`src/rtl/lc3b_types.sv`:
```
// Shared types and constants for the LC-3b memory hierarchy.
// This file holds the L2 controller state encoding and the way-select helpers.
package lc3b_types;

    typedef enum logic [1:0] {
        L2_IDLE      = 2'd0,
        L2_CHECK     = 2'd1,
        L2_WRITEBACK = 2'd2,
        L2_FILL      = 2'd3
    } l2_state_t;

    localparam logic [2:0] L2_PMEM_SEL_REQ = 3'd4;
    localparam int         L2_WAYS         = 4;

    // Converts a one-hot way vector to a way index. A vector that is not one-hot maps to way 0.
    function automatic logic [1:0] onehot_to_way(input logic [L2_WAYS-1:0] oh);
        logic [1:0] way;
        case (oh)
            4'b0001: way = 2'd0;
            4'b0010: way = 2'd1;
            4'b0100: way = 2'd2;
            4'b1000: way = 2'd3;
            default: way = 2'd0;
        endcase
        return way;
    endfunction

endpackage

```
`src/rtl/l2_cache_control_plru.sv`:
```
// Tree pseudo-LRU for one 4-way set.
// Picks the victim way from the PLRU bits and computes the updated bits for a hit.
module l2_plru
    import lc3b_types::*;
(
    input  logic [2:0]         lru_out,
    input  logic [L2_WAYS-1:0] hit_set,
    output logic [1:0]         victim_way,
    output logic [2:0]         lru_in
);

    logic [1:0] hit_way_s;

    assign hit_way_s = onehot_to_way(hit_set);

    // Victim selection: lru[2] picks a pair of ways, then lru[0] or lru[1] picks a way within that pair.
    always_comb begin
        victim_way = 2'd0;
        if (lru_out[2] == 1'b0) begin
            victim_way = lru_out[0] ? 2'd2 : 2'd3;
        end else begin
            victim_way = lru_out[1] ? 2'd0 : 2'd1;
        end
    end

    // Points the tree away from the way that was just used. Bits of the other pair keep their value.
    always_comb begin
        lru_in = lru_out;
        case (hit_way_s)
            2'd0: begin lru_in[2] = 1'b0; lru_in[1] = 1'b0; end
            2'd1: begin lru_in[2] = 1'b0; lru_in[1] = 1'b1; end
            2'd2: begin lru_in[2] = 1'b1; lru_in[0] = 1'b0; end
            2'd3: begin lru_in[2] = 1'b1; lru_in[0] = 1'b1; end
            default: lru_in = lru_out;
        endcase
    end

endmodule

```
`src/rtl/l2_cache_control.sv`:
```
// Control FSM for the 4-way write-back/write-allocate L2.
// It handles hit service, dirty-victim writeback, line fill, PLRU upkeep and the hit/miss counters.
module l2_cache_control
    import lc3b_types::*;
#(
    parameter int CNT_WIDTH = 16
)
(
    input  logic                 clk,
    input  logic                 reset_n,
    input  logic                 l2_read,
    input  logic                 l2_write,
    output logic                 l2_resp,
    output logic                 pmem_read,
    output logic                 pmem_write,
    input  logic                 pmem_resp,
    input  logic                 hit,
    input  logic [3:0]           hit_set,
    input  logic [2:0]           lru_out,
    input  logic                 v0_out,
    input  logic                 v1_out,
    input  logic                 v2_out,
    input  logic                 v3_out,
    input  logic                 d0_out,
    input  logic                 d1_out,
    input  logic                 d2_out,
    input  logic                 d3_out,
    output logic [2:0]           lru_in,
    output logic                 ld_lru,
    output logic                 v0_in,
    output logic                 v1_in,
    output logic                 v2_in,
    output logic                 v3_in,
    output logic                 ld_v0,
    output logic                 ld_v1,
    output logic                 ld_v2,
    output logic                 ld_v3,
    output logic                 d0_in,
    output logic                 d1_in,
    output logic                 d2_in,
    output logic                 d3_in,
    output logic                 ld_d0,
    output logic                 ld_d1,
    output logic                 ld_d2,
    output logic                 ld_d3,
    output logic                 ld_tag0,
    output logic                 ld_tag1,
    output logic                 ld_tag2,
    output logic                 ld_tag3,
    output logic                 ld_data0,
    output logic                 ld_data1,
    output logic                 ld_data2,
    output logic                 ld_data3,
    output logic                 write_mux_sel,
    output logic [2:0]           pmem_mux_sel,
    output logic [CNT_WIDTH-1:0] hit_count,
    output logic [CNT_WIDTH-1:0] miss_count
);

    l2_state_t            state_r, next_s;
    logic [1:0]           victim_r;
    logic                 from_idle_r;
    logic [CNT_WIDTH-1:0] hit_count_r, miss_count_r;

    logic [L2_WAYS-1:0] v_out_s, d_out_s, victim_mask_s;
    logic [L2_WAYS-1:0] ld_v_s, v_in_s, ld_d_s, d_in_s, ld_tag_s, ld_data_s;
    logic [1:0]         plru_victim_s;
    logic               req_s, victim_dirty_s;
    logic               l2_resp_s, pmem_read_s, pmem_write_s, ld_lru_s, write_mux_s;
    logic [2:0]         pmem_sel_s;

    assign v_out_s        = {v3_out, v2_out, v1_out, v0_out};
    assign d_out_s        = {d3_out, d2_out, d1_out, d0_out};
    assign req_s          = l2_read | l2_write;
    assign victim_mask_s  = 4'b0001 << victim_r;
    assign victim_dirty_s = v_out_s[plru_victim_s] & d_out_s[plru_victim_s];

    l2_plru u_plru (
        .lru_out    (lru_out),
        .hit_set    (hit_set),
        .victim_way (plru_victim_s),
        .lru_in     (lru_in)
    );

    // State register, plus a flag that marks a CHECK entered straight from IDLE, which is the only kind of hit the counter counts.
    always_ff @(posedge clk or negedge reset_n) begin
        if (!reset_n) begin
            state_r     <= L2_IDLE;
            from_idle_r <= 1'b0;
        end else begin
            state_r     <= next_s;
            from_idle_r <= (state_r == L2_IDLE);
        end
    end

    // The victim is latched in CHECK because lru_out can change once the datapath rewrites the set.
    always_ff @(posedge clk or negedge reset_n) begin
        if (!reset_n) begin
            victim_r <= 2'd0;
        end else if ((state_r == L2_CHECK) && req_s && !hit) begin
            victim_r <= plru_victim_s;
        end
    end

    // Saturating statistics counters.
    always_ff @(posedge clk or negedge reset_n) begin
        if (!reset_n) begin
            hit_count_r  <= {CNT_WIDTH{1'b0}};
            miss_count_r <= {CNT_WIDTH{1'b0}};
        end else if ((state_r == L2_CHECK) && req_s) begin
            if (hit && from_idle_r && (hit_count_r != {CNT_WIDTH{1'b1}})) begin
                hit_count_r <= hit_count_r + CNT_WIDTH'(1);
            end
            if (!hit && (miss_count_r != {CNT_WIDTH{1'b1}})) begin
                miss_count_r <= miss_count_r + CNT_WIDTH'(1);
            end
        end
    end

    // Next-state and datapath control decode.
    always_comb begin
        next_s       = state_r;
        l2_resp_s    = 1'b0;
        pmem_read_s  = 1'b0;
        pmem_write_s = 1'b0;
        ld_lru_s     = 1'b0;
        ld_v_s       = 4'b0000;
        v_in_s       = 4'b0000;
        ld_d_s       = 4'b0000;
        d_in_s       = 4'b0000;
        ld_tag_s     = 4'b0000;
        ld_data_s    = 4'b0000;
        write_mux_s  = 1'b0;
        pmem_sel_s   = L2_PMEM_SEL_REQ;
        case (state_r)
            L2_IDLE: begin
                if (req_s) begin
                    next_s = L2_CHECK;
                end else begin
                    next_s = L2_IDLE;
                end
            end
            L2_CHECK: begin
                if (!req_s) begin
                    next_s = L2_IDLE;
                end else if (hit) begin
                    l2_resp_s = 1'b1;
                    ld_lru_s  = 1'b1;
                    next_s    = L2_IDLE;
                    // A write (including read+write) merges the arbiter data into the hit way and marks it dirty.
                    if (l2_write) begin
                        ld_data_s   = hit_set;
                        write_mux_s = 1'b1;
                        ld_d_s      = hit_set;
                        d_in_s      = hit_set;
                    end else begin
                        ld_data_s   = 4'b0000;
                    end
                end else if (victim_dirty_s) begin
                    next_s = L2_WRITEBACK;
                end else begin
                    next_s = L2_FILL;
                end
            end
            L2_WRITEBACK: begin
                pmem_write_s = 1'b1;
                pmem_sel_s   = {1'b0, victim_r};
                if (pmem_resp) begin
                    ld_d_s = victim_mask_s;
                    next_s = L2_FILL;
                end else begin
                    next_s = L2_WRITEBACK;
                end
            end
            L2_FILL: begin
                pmem_read_s = 1'b1;
                if (pmem_resp) begin
                    ld_data_s = victim_mask_s;
                    ld_tag_s  = victim_mask_s;
                    ld_v_s    = victim_mask_s;
                    v_in_s    = victim_mask_s;
                    ld_d_s    = victim_mask_s;
                    next_s    = L2_CHECK;
                end else begin
                    next_s    = L2_FILL;
                end
            end
            default: next_s = L2_IDLE;
        endcase
    end

    assign l2_resp       = l2_resp_s;
    assign pmem_read     = pmem_read_s;
    assign pmem_write    = pmem_write_s;
    assign ld_lru        = ld_lru_s;
    assign write_mux_sel = write_mux_s;
    assign pmem_mux_sel  = pmem_sel_s;
    assign hit_count     = hit_count_r;
    assign miss_count    = miss_count_r;
    assign {v3_in, v2_in, v1_in, v0_in}             = v_in_s;
    assign {ld_v3, ld_v2, ld_v1, ld_v0}             = ld_v_s;
    assign {d3_in, d2_in, d1_in, d0_in}             = d_in_s;
    assign {ld_d3, ld_d2, ld_d1, ld_d0}             = ld_d_s;
    assign {ld_tag3, ld_tag2, ld_tag1, ld_tag0}     = ld_tag_s;
    assign {ld_data3, ld_data2, ld_data1, ld_data0} = ld_data_s;

endmodule

```
`config.mk`:
```
export PLATFORM = asap7
export DESIGN_NAME = l2_cache_control
export DESIGN_NICKNAME = d
export VERILOG_FILES = /design/src/rtl/lc3b_types.sv /design/src/rtl/l2_cache_control_plru.sv /design/src/rtl/l2_cache_control.sv
export SDC_FILE = /design/constraint.sdc
export NUM_CORES = 1
export LEC_CHECK = 0
export ABC_AREA = 1
export BUFFER_PORTS_ARGS = -buffer_cell BUFx4_ASAP7_75t_R
export CAP_MARGIN = 30
export CORE_ASPECT_RATIO = 1.1
export CORE_UTILIZATION = 45
export CORNER = BC
export CTS_BUF_LIST = BUFx8_ASAP7_75t_R
export DETAILED_ROUTE_END_ITERATION = 10
export GPL_ROUTABILITY_DRIVEN = 0
export PLACE_DENSITY = 0.8
export SETUP_SLACK_MARGIN = 40.0
export SYNTH_ARGS = -nofsm -noshare
export SYNTH_HDL_FRONTEND = slang
export SYNTH_SLANG_ARGS = --single-unit
```
`constraint.sdc`:
```
# times in ps, capacitances in fF
create_clock -name clk -period 210 [get_ports clk]
set_input_delay 21 -clock clk [delete_from_list [all_inputs] [get_ports clk]]
set_output_delay 21 -clock clk [all_outputs]
set_load 5 [all_outputs]
```
==> reports/metrics.csv, run 1 <==
metric;value;unit
Final Net Count;484;
M2 WL;291;µm
sequential group share of total power;21.8;%
placed instance count;483;
ys async rst share;100;%
DRC errors left;0;
# IOs;88;
die area;125;µm²
final hold viol count;0;
part of the cycle the worst path needs;98.3;%
total power;1.55;mW
H-tree levels;2;
Final ANT Viol Nets;0;
Peak VDD IR;0.00760;V
Min Hold Slack;2.95;ps
Worst Setup Start Kind;flip-flop;
count leader, synth;INVx1;
Yosys cell types;30;
Core Area;82.2;µm²
All-Layer GR Usage;8.54;%
area leader, netlist;DFFASRHQNx1;
FMAX;4.84;GHz
wire per inst;1.65;µm
fillers;397;
Ys Warns;1;
Critical Path End Type;primary output;
post-synth top area share;36.8;%
syn avg cell area;0.129;µm²
Rows;35;
Setup CP Type;reg2out;
CTS tree;done;
class of the worst hold path;in2async;
Initial Util;46.4;%
clk_skew;1.76;ps
switching share of power;43.1;%
DR WL M3;471;µm
Synth-to-Final Area Change;53.2;%
cell-internal power;0.883;mW
n_diodes;0;
Clk pwr share;14.1;%
Worst-Skew Late Latency;36;ps
top post-synthesis cells by area;DFFASRHQNx1 37%, NAND2x1 8.3%, NOR2x1 7.8%;
Initial DRT Pass Iterations;2;
combinational share of power;64.1;%
synthesized cell area;38.1;µm²
Placement Setup Slack;12.3;ps
fin crit period;206;ps
Die Height;11.6;µm
clock sink total;37;
WP data arrival;185;ps
final core occ;71.0;%
Worst-Margin Slew;77.3;ps
Leak;39.5;nW
status;finished clean;
Sw Pwr;0.670;mW
#FFs+latches synth;37;
post-synthesis sequential area ratio;36.8;%
setup slack after layout;3.57;ps
final std cells w/o fill;533;
DP HPWL;623;µm
critical path fanouts, max;7;
DP Area;50.4;µm²
required time worst endpoint;189;ps
Syn Inst Count;295;
Die Wd;10.8;µm
Clock transition at path regs;12;ps
DR iter-0 viols;37;
fin. max-slew vios;0;
PwrDens;26600;nW/µm²
cts bufs inserted;5;
final WL;881;µm
# port buffers;87;
Max Cap Viol;0;
total grt overflow;0;
Main synth FF type;DFFASRHQNx1;
routed wl M4;63;µm
final instance area;58.3;µm²
Post-Route Setup TNS;0;ps
vias in the first global route;3035;
Vias;3122;
clock buffer depth;2;
RSZ-0062 raised after global routing;yes;
first-pass GRT wire length;1380;µm
synth cell count leaders;51 x INVx1, 37 x DFFASRHQNx1, 36 x NAND2x1;
worst relative slew slack;75.8;%
Vias/cell;5.86;
root buffer cell;BUFx8;
Setup Viol. Count Final;0;
largest net degree at the start of global routing;38;
share of layout cells above drive strength 1;49.0;%
[power groups by stage]
stage	Combinational (mW)	Sequential [mW]	Clock (mW)
finish	0.996	0.338	0.219
CTS	0.953	0.339	0.221
global route	1.03	0.342	0.230
detailed placement	0.781	0.348	0
floorplan	0.574	0.355	0
global placement	0.773	0.346	0
[worst paths after layout]
path	start	to	slack, ps	depth (start not counted)
min reg2reg	hit_count[2]	hit_count[2]	43	1
max reg2reg	state_r[1]	hit_count[5]	9	9
min in group clk	lru_out[2]	state_r[0]	10	3
min	reset_n	hit_count[6]	3	2
max	state_r[1]	ld_d2	4	6
max in group asynchronous	reset_n	victim_r[0]	183	2
[state kept, by name, summed over array words and instances (netlist names)]
signal	count
hit_count	16
victim_r	2
state_r	2
miss_count	16
from_idle_r	1
[metal layers]
layer	part of all wire, %	GRT usage [%]
M5	6.1	3.20
M3	53	18.3
M2	33	17.3
M7	0	0
M4	7.2	2.75
M6	0	0
[layout make-up]
class / instances / area [µm²] / share of cell area, %
multi-input cells: 190 / 22.2 / 38.1
repair buffers: 139 / 14.9 / 25.5
flip-flops and latches: 37 / 14.0 / 24.0
inverters: 53 / 2.46 / 4.22
well taps: 70 / 2.04 / 3.50
tie cells: 37 / 1.62 / 2.77
clock buffers: 6 / 1.05 / 1.80
clock inverters: 1 / 0.0437 / 0.0750
[layout by cell type, fill, tap and decap left out, types with 5 or more instances in the layout]
| cell type | n |
|---|---|
| NOR2x1 | 28 |
| OR4x1 | 5 |
| INVx1 | 48 |
| BUFx4 | 60 |
| TIEHIx1 | 37 |
| AOI21x1 | 9 |
| BUFx3 | 42 |
| NOR3x1 | 6 |
| NAND2x2 | 19 |
| OA21x2 | 5 |
| NOR2x2 | 13 |
| AND2x4 | 5 |
| BUFx4f | 9 |
| AND3x1 | 7 |
| XOR2x2 | 15 |
| OAI21x1 | 18 |
| NAND2x1 | 21 |
| BUFx8 | 6 |
| AND2x2 | 8 |
| DFFASRHQNx1 | 37 |
| BUFx6f | 27 |
| AO21x1 | 14 |
[repair_timing]
item                                    4_1_cts  5_1_grt
cloned                                        2        0
resized for setup                            69       20
endpoints found under the setup margin       63       64
hold buffers                                  1        0
endpoints found under the hold margin        12        0
pin swaps                                    21       18
setup buffers                                31        9
[cell families (layout without fill, tap and decap cells)]
logic type / count (synthesis) / in the layout / share of synthesized area (%)
XOR/XNOR: 17 / 17 / 7.20
buffers and inverters: 67 / 199 / 9.88
AND/OR/NAND/NOR: 121 / 121 / 31.4
flip-flops: 37 / 37 / 36.8
AO/OA/AOI/OAI: 52 / 52 / 14.6
other: 1 / 37 / 0.115
[critical path: stages (launching register included)]
cell and delay (ps):
DFFASRHQNx1 52, INVx5 10, NOR2x2 10, AND3x4 25, AND2x4 16, AO21x2 19
BUFx6f 14
Note: power is estimated with default switching activity, not from simulation.
==> inputs of run 2 (changes only) <==
- CAP_MARGIN: 30 -> unset
- PLACE_DENSITY: 0.8 -> 0.79
- SYNTH_HIERARCHICAL: unset -> 1
- SYNTH_MINIMUM_KEEP_SIZE: unset -> 0
==> run 2 against run 1 <==
  * Combinational power shrank 6.2%
  * Area after synthesis up 6.0%
  * Largest cell class unchanged
  * First-iteration DRC count shrank 22%
  * Critical path type unchanged
  * Highest routed layer unchanged
==> reports/metrics.csv, run 2 <==
metric;value;unit;change
FMAX;5.02;GHz;+3.6%
PwrDens;25400;nW/µm²;-4.6%
ys async rst share;100;%;unchanged
Ys Warns;33;;+32
Setup CP Type;reg2out;;
Core Area;87.1;µm²;+6.1%
Initial Util;46.3;%;about the same
Die Height;11.9;µm;+2.5%
cell mode on critical path;BUFx6f;;
Worst Setup Start Kind;flip-flop;;
critical path fanouts, max;5;;-2
post-synthesis sequential area ratio;34.7;%;-2.1 points
reg2reg start;state_r[0];;
combinational share of power;61.6;%;-2.5 points
vias in the first global route;3141;;+3.5%
# port buffers;87;;unchanged
required time worst endpoint;189;ps;about the same
setup slack after layout;10.7;ps;+7.09 ps
area leader, netlist;DFFASRHQNx1;;
class of the worst hold path;in2async;;
Peak VDD IR;0.00655;V;-14%
worst relative slew slack;74.6;%;-1.3 points
DR iter-0 viols;29;;-22%
final instance area;59.7;µm²;+2.3%
WP data arrival;178;ps;-7 ps
RSZ-0062 raised after global routing;yes;;
first-pass GRT wire length;1380;µm;unchanged
total power;1.52;mW;-2.4%
synthesized cell area;40.4;µm²;+6.0%
Critical Path Source;state_r[1];;
Worst-Margin Slew;81.4;ps;+4.04 ps
cell-internal power;0.878;mW;-0.63%
CP max stage delay;47;ps;-6 ps
CTS tree;done;;
top post-synthesis cells by area;DFFASRHQNx1 35%, NOR2x1 9.3%, NAND2x1 7.2%;;
Sw Pwr;0.638;mW;-4.7%
post-synth top area share;34.7;%;-2.1 points
fin. max-slew vios;0;;unchanged
Max Cap Viol;0;;unchanged
status;finished clean;;
final WL;844;µm;-4.2%
DRC errors left;0;;unchanged
All-Layer GR Usage;7.92;%;-0.63 points
Final Net Count;496;;+2.5%
#FFs+latches synth;37;;unchanged
clock buffer depth;2;;unchanged
cts bufs inserted;5;;unchanged
count leader, synth;INVx1;;
largest net degree at the start of global routing;38;;unchanged
Die Wd;11.0;µm;+2.4%
Final ANT Viol Nets;0;;unchanged
clock sink total;37;;unchanged
Placement Setup Slack;14.4;ps;+2.10 ps
CP max stage cell;DFFASRHQNx1;;
Yosys cell types;31;;+3.3%
switching share of power;42.1;%;-1.0 points
Worst-Skew Late Latency;36;ps;about the same
Setup Viol. Count Final;0;;unchanged
DP HPWL;666;µm;+7.0%
root buffer cell;BUFx8;;
synth cell count leaders;53 x INVx1, 43 x NOR2x1, 37 x DFFASRHQNx1;;
syn avg cell area;0.128;µm²;-1.0%
Vias;3154;;+1.0%
Clock transition at path regs;12;ps;about the same
most frequent cells in the layout;71 x BUFx4, 51 x INVx1, 40 x NOR2x1;;
total grt overflow;0;;unchanged
final hold viol count;0;;unchanged
Post-Route Setup TNS;0;ps;unchanged
Synth-to-Final Area Change;47.9;%;
Critical Path End Type;primary output;;
DP Area;54.3;µm²;+7.7%
Main synth FF type;DFFASRHQNx1;;
crit-path cells;BUFx6f -> AND4x2 -> AND2x4 -> AO21x2 -> BUFx6f;;
Initial DRT Pass Iterations;2;;unchanged
H-tree levels;2;;unchanged
part of the cycle the worst path needs;94.9;%;-3.4 points
share of layout cells above drive strength 1;47.5;%;-1.5 points
Vias/cell;5.76;;-1.7%
fin crit period;199;ps;-7.09 ps
# IOs;88;;unchanged
commonest non-fill, non-tap cell in the layout;BUFx4;;
sequential group share of total power;22.3;%;+0.5 points
Clk pwr share;16.0;%;+1.9 points
Rows;36;;+2.9%
Syn Inst Count;316;;+7.1%
n_diodes;0;;unchanged
wire per inst;1.54;µm;-6.8%
die area;132;µm²;+4.9%
clk_skew;1.93;ps;+0.171 ps
Leak;38.7;nW;-2.1%
[run 2: changes by cell type after synthesis, moves of 3 or more]
cell | before | now
AO21x1 | 18 | 11
NOR3x1 | 6 | 3
NAND2x2 | 4 | 10
NAND2x1 | 36 | 33
AND2x2 | 12 | 16
AOI21x1 | 9 | 16
NAND3x1 | 2 | 6
OR4x1 | 5 | 1
NOR2x1 | 34 | 43
OAI21x1 | 18 | 23
[run 2: final cells by class]
cell class	count	area [µm²]
clock inverter	1	0.0583
tie	37	1.62
multi-input combinational	207	24.3
tap	72	2.10
timing repair buffer	130	13.8
fill	452	27.4
clock buffer	7	1.22
inverter	57	2.64
sequential	37	14.0
[run 2: cell families (layout without fill, tap and decap cells)]
logic type,Yosys count,count (layout),synth area share (%)
and+or+nand+nor,133,134,33.0
buffers and inverters,72,195,9.93
AOI/OAI and AO/OA,55,55,15.1
DFF,37,37,34.7
xor gates and xnor gates,18,18,7.19
other,1,37,0.108
[run 2: what timing repair did]
item	4_1_cts	5_1_grt
setup endpoints to repair	61	64
hold endpoints to repair	20	0
gates cloned	2	0
pin swaps	14	10
hold buffers	1	0
setup buffers	18	5
gates resized for setup	43	14
[run 2: stage by stage]
stage | cells | utilization [%] | hold WS [ps]
floorplan | 352 | - | 4.10
detailed placement | 514 | 62.4 | 36.0
global placement | 514 | 62.4 | 35.5
CTS | 543 | 67.4 | 10.0
finish | 548 | 68.5 | 6.20
global route | 548 | 68.5 | 6.16
[run 2: worst paths after layout]
kind,slack (ps),cells past startpoint,to
max,11,5,ld_d2
min,6,2,hit_count[4]
max reg2reg,15,9,miss_count[1]
min reg2reg,37,1,hit_count[15]
max in group asynchronous,181,2,state_r[0]
min in group clk,12,3,state_r[0]
[run 2: power groups by stage]
stage / clock network, mW / logic [mW] / registers, mW
floorplan: 0 / 0.545 / 0.359
global placement: 0 / 0.773 / 0.347
detailed placement: 0 / 0.781 / 0.349
CTS: 0.247 / 0.898 / 0.338
global route: 0.255 / 0.967 / 0.344
finish: 0.243 / 0.934 / 0.339
[run 2: worst max-delay path: cells and delay by family (launching register included)]
kind | cells | cell delay, ps
simple gates | 2 | 50
buf+inv | 2 | 31
flops | 1 | 47
compound gates | 1 | 12
[run 2: routing by layer]
layer	vias up	global-route usage, %	routed length (µm)
M3	172	17.2	418
M2	1668	16.1	291
M6	0	0	0
M7	-	0	0
M4	72	2.19	64
M1	1242	-	-
M5	0	3.14	70
==> inputs of run 3 (changes only) <==
- CORE_UTILIZATION: 45 -> 50
- PLACE_DENSITY: 0.79 -> 0.85
==> run 3 against run 2 <==
  * Via count rose by 2.5%
  * Largest power group unchanged
  * Sequential power is 1% higher
  * Critical path type unchanged
  * Clock skew grew 0.23 ps
  * Routed wire length rose by 12%
  * Fmax is 2.0% lower
  * Global-route usage grew 1.2 points
  * Clock power is 3% lower
==> reports/metrics.csv, run 3 (synthesis gave the netlist of run 2 again) <==
metric;value;unit;change
cell mode on critical path;BUFx6f;;
vias in the first global route;3169;;+0.89%
Final Net Count;501;;+1.0%
Initial Util;51.5;%;+5.2 points
part of the cycle the worst path needs;96.9;%;+2.0 points
H-tree levels;2;;unchanged
Clock transition at path regs;13;ps;+2 ps
Setup Viol. Count Final;0;;unchanged
Vias;3234;;+2.5%
Rows;34;;-5.6%
Worst-Skew Late Latency;37;ps;about the same
area taken by multi-input logic gates;24.8;µm²;+2.4%
Critical Path End Type;primary output;;
CP max stage cell;DFFASRHQNx1;;
final WL;948;µm;+12%
Peak VDD IR;0.00654;V;-0.18%
Vias/cell;5.89;;+2.3%
FMAX;4.91;GHz;-2.0%
die area;121;µm²;-8.3%
Worst-Margin Slew;77.5;ps;-3.86 ps
root buffer cell;BUFx8;;
n_diodes;0;;unchanged
DP HPWL;685;µm;+2.9%
total grt overflow;0;;unchanged
Synth-to-Final Area Change;51.4;%;
PwrDens;25300;nW/µm²;-0.21%
# port buffers;87;;unchanged
Die Height;11.4;µm;-4.3%
required time worst endpoint;189;ps;about the same
Leak;40.6;nW;+5.0%
RSZ-0062 raised after global routing;yes;;
Setup CP Type;reg2out;;
DRC errors left;0;;unchanged
crit-path cells;BUFx6f -> AND4x2 -> AND2x4 -> AO21x2 -> BUFx6f;;
Worst Setup Start Kind;flip-flop;;
CP max stage delay;47;ps;about the same
DR iter-0 viols;34;;+17%
most frequent cells in the layout;63 x BUFx4, 49 x INVx1, 37 x NOR2x1, 37 x DFFASRHQNx1, 37 x TIEHIx1;;
total power;1.55;mW;+2.2%
Core Area;78.3;µm²;-10%
Post-Route Setup TNS;0;ps;unchanged
clock sink total;37;;unchanged
register area;14.0;µm²;unchanged
CTS tree;done;;
Final ANT Viol Nets;0;;unchanged
Initial DRT Pass Iterations;3;;+1
Die Wd;10.6;µm;-4.2%
fillers;360;;-20%
cts bufs inserted;5;;unchanged
worst relative slew slack;75.8;%;+1.2 points
commonest non-fill, non-tap cell in the layout;BUFx4;;
largest net degree at the start of global routing;38;;unchanged
first-pass GRT wire length;1460;µm;+5.5%
clock buffer depth;2;;unchanged
WP data arrival;182;ps;+4 ps
wire per inst;1.73;µm;+12%
clk_skew;2.17;ps;+0.234 ps
share of layout cells above drive strength 1;49.5;%;+2.0 points
final hold viol count;0;;unchanged
Max Cap Viol;0;;unchanged
status;finished clean;;
fin. max-slew vios;0;;unchanged
fin crit period;203;ps;+4.14 ps
class of the worst hold path;in2async;;
All-Layer GR Usage;9.15;%;+1.2 points
critical path fanouts, max;6;;+1
# IOs;88;;unchanged
==> run 3: cell types whose count changed in the layout (fill, tap and decap cells not counted), moves of 3 or more <==
cell,before,now
NOR2x1,40,37
BUFx4,71,63
BUFx6f,22,32
NOR2x2,9,12
BUFx4f,3,7
==> run 3: final cells by class <==
cell class | count | area share [%]
Timing Repair Buffer | 135 | 24.2
Inverter | 57 | 4.36
Sequential cell | 37 | 22.9
Tie cell | 37 | 2.65
Multi-Input combinational cell | 207 | 40.6
Clock inverter | 2 | 0.262
Tap cell | 68 | 3.24
Clock buffer | 6 | 1.72
==> run 3: report_power, final <==
part	switching, mW	internal, mW
Sequential	0.0562	0.287
Combinational	0.514	0.456
Clock	0.101	0.134
==> run 3: metal layers <==
layer  routed length, µm  GRT usage (%)  up-vias
M1                     -              -     1250
M2                   296           17.8     1723
M3                   516           20.3      185
M4                    70           2.69       74
M5                    65           3.42        2
M6                     0              0        0
M7                     0              0        -
==> run 3: metrics by stage <==
step | utilization [%] | hold WS, ps | area, µm² | cells | setup WS, ps
2_1_floorplan | - | 4.10 | 43.3 | 352 | 13.0
3_3_place_gp | 69.3 | 35.3 | 54.3 | 509 | 19.4
3_5_place_dp | 69.3 | 35.1 | 54.3 | 509 | 14.9
4_1_cts | 75.6 | 9.16 | 59.2 | 541 | 11.2
5_1_grt | 78.1 | 4.06 | 61.1 | 549 | 2.83
6_report | 78.1 | 4.02 | 61.1 | 549 | 6.53
==> run 3: path summary, 6_finish.rpt <==
path / startpoint / to / slack [ps] / cells after the start
worst max-delay path: state_r[1] / ld_d1 / 7 / 5
worst min-delay path: reset_n / hit_count[4] / 4 / 2
worst max register to register: state_r[1] / miss_count[13] / 16 / 9
worst min register to register: hit_count[15] / hit_count[15] / 40 / 1
max in group asynchronous: reset_n / miss_count[10] / 184 / 2
min in group clk: v1_out / state_r[0] / 12 / 3
==> run 3: worst max-delay path: cells and delay by family, from the launching register on <==
kind	cells	cell delay [ps]
flops	1	47
simple gates	2	51
compound gates	1	13
buf+inv	2	32
==> run 3: timing repair <==
action	4_1_cts	5_1_grt
hold buffers	1	0
endpoints found under the hold margin	21	0
setup buffers	21	8
resized for setup	50	30
endpoints found under the setup margin	62	65
pin swaps	18	7
gates cloned	2	0
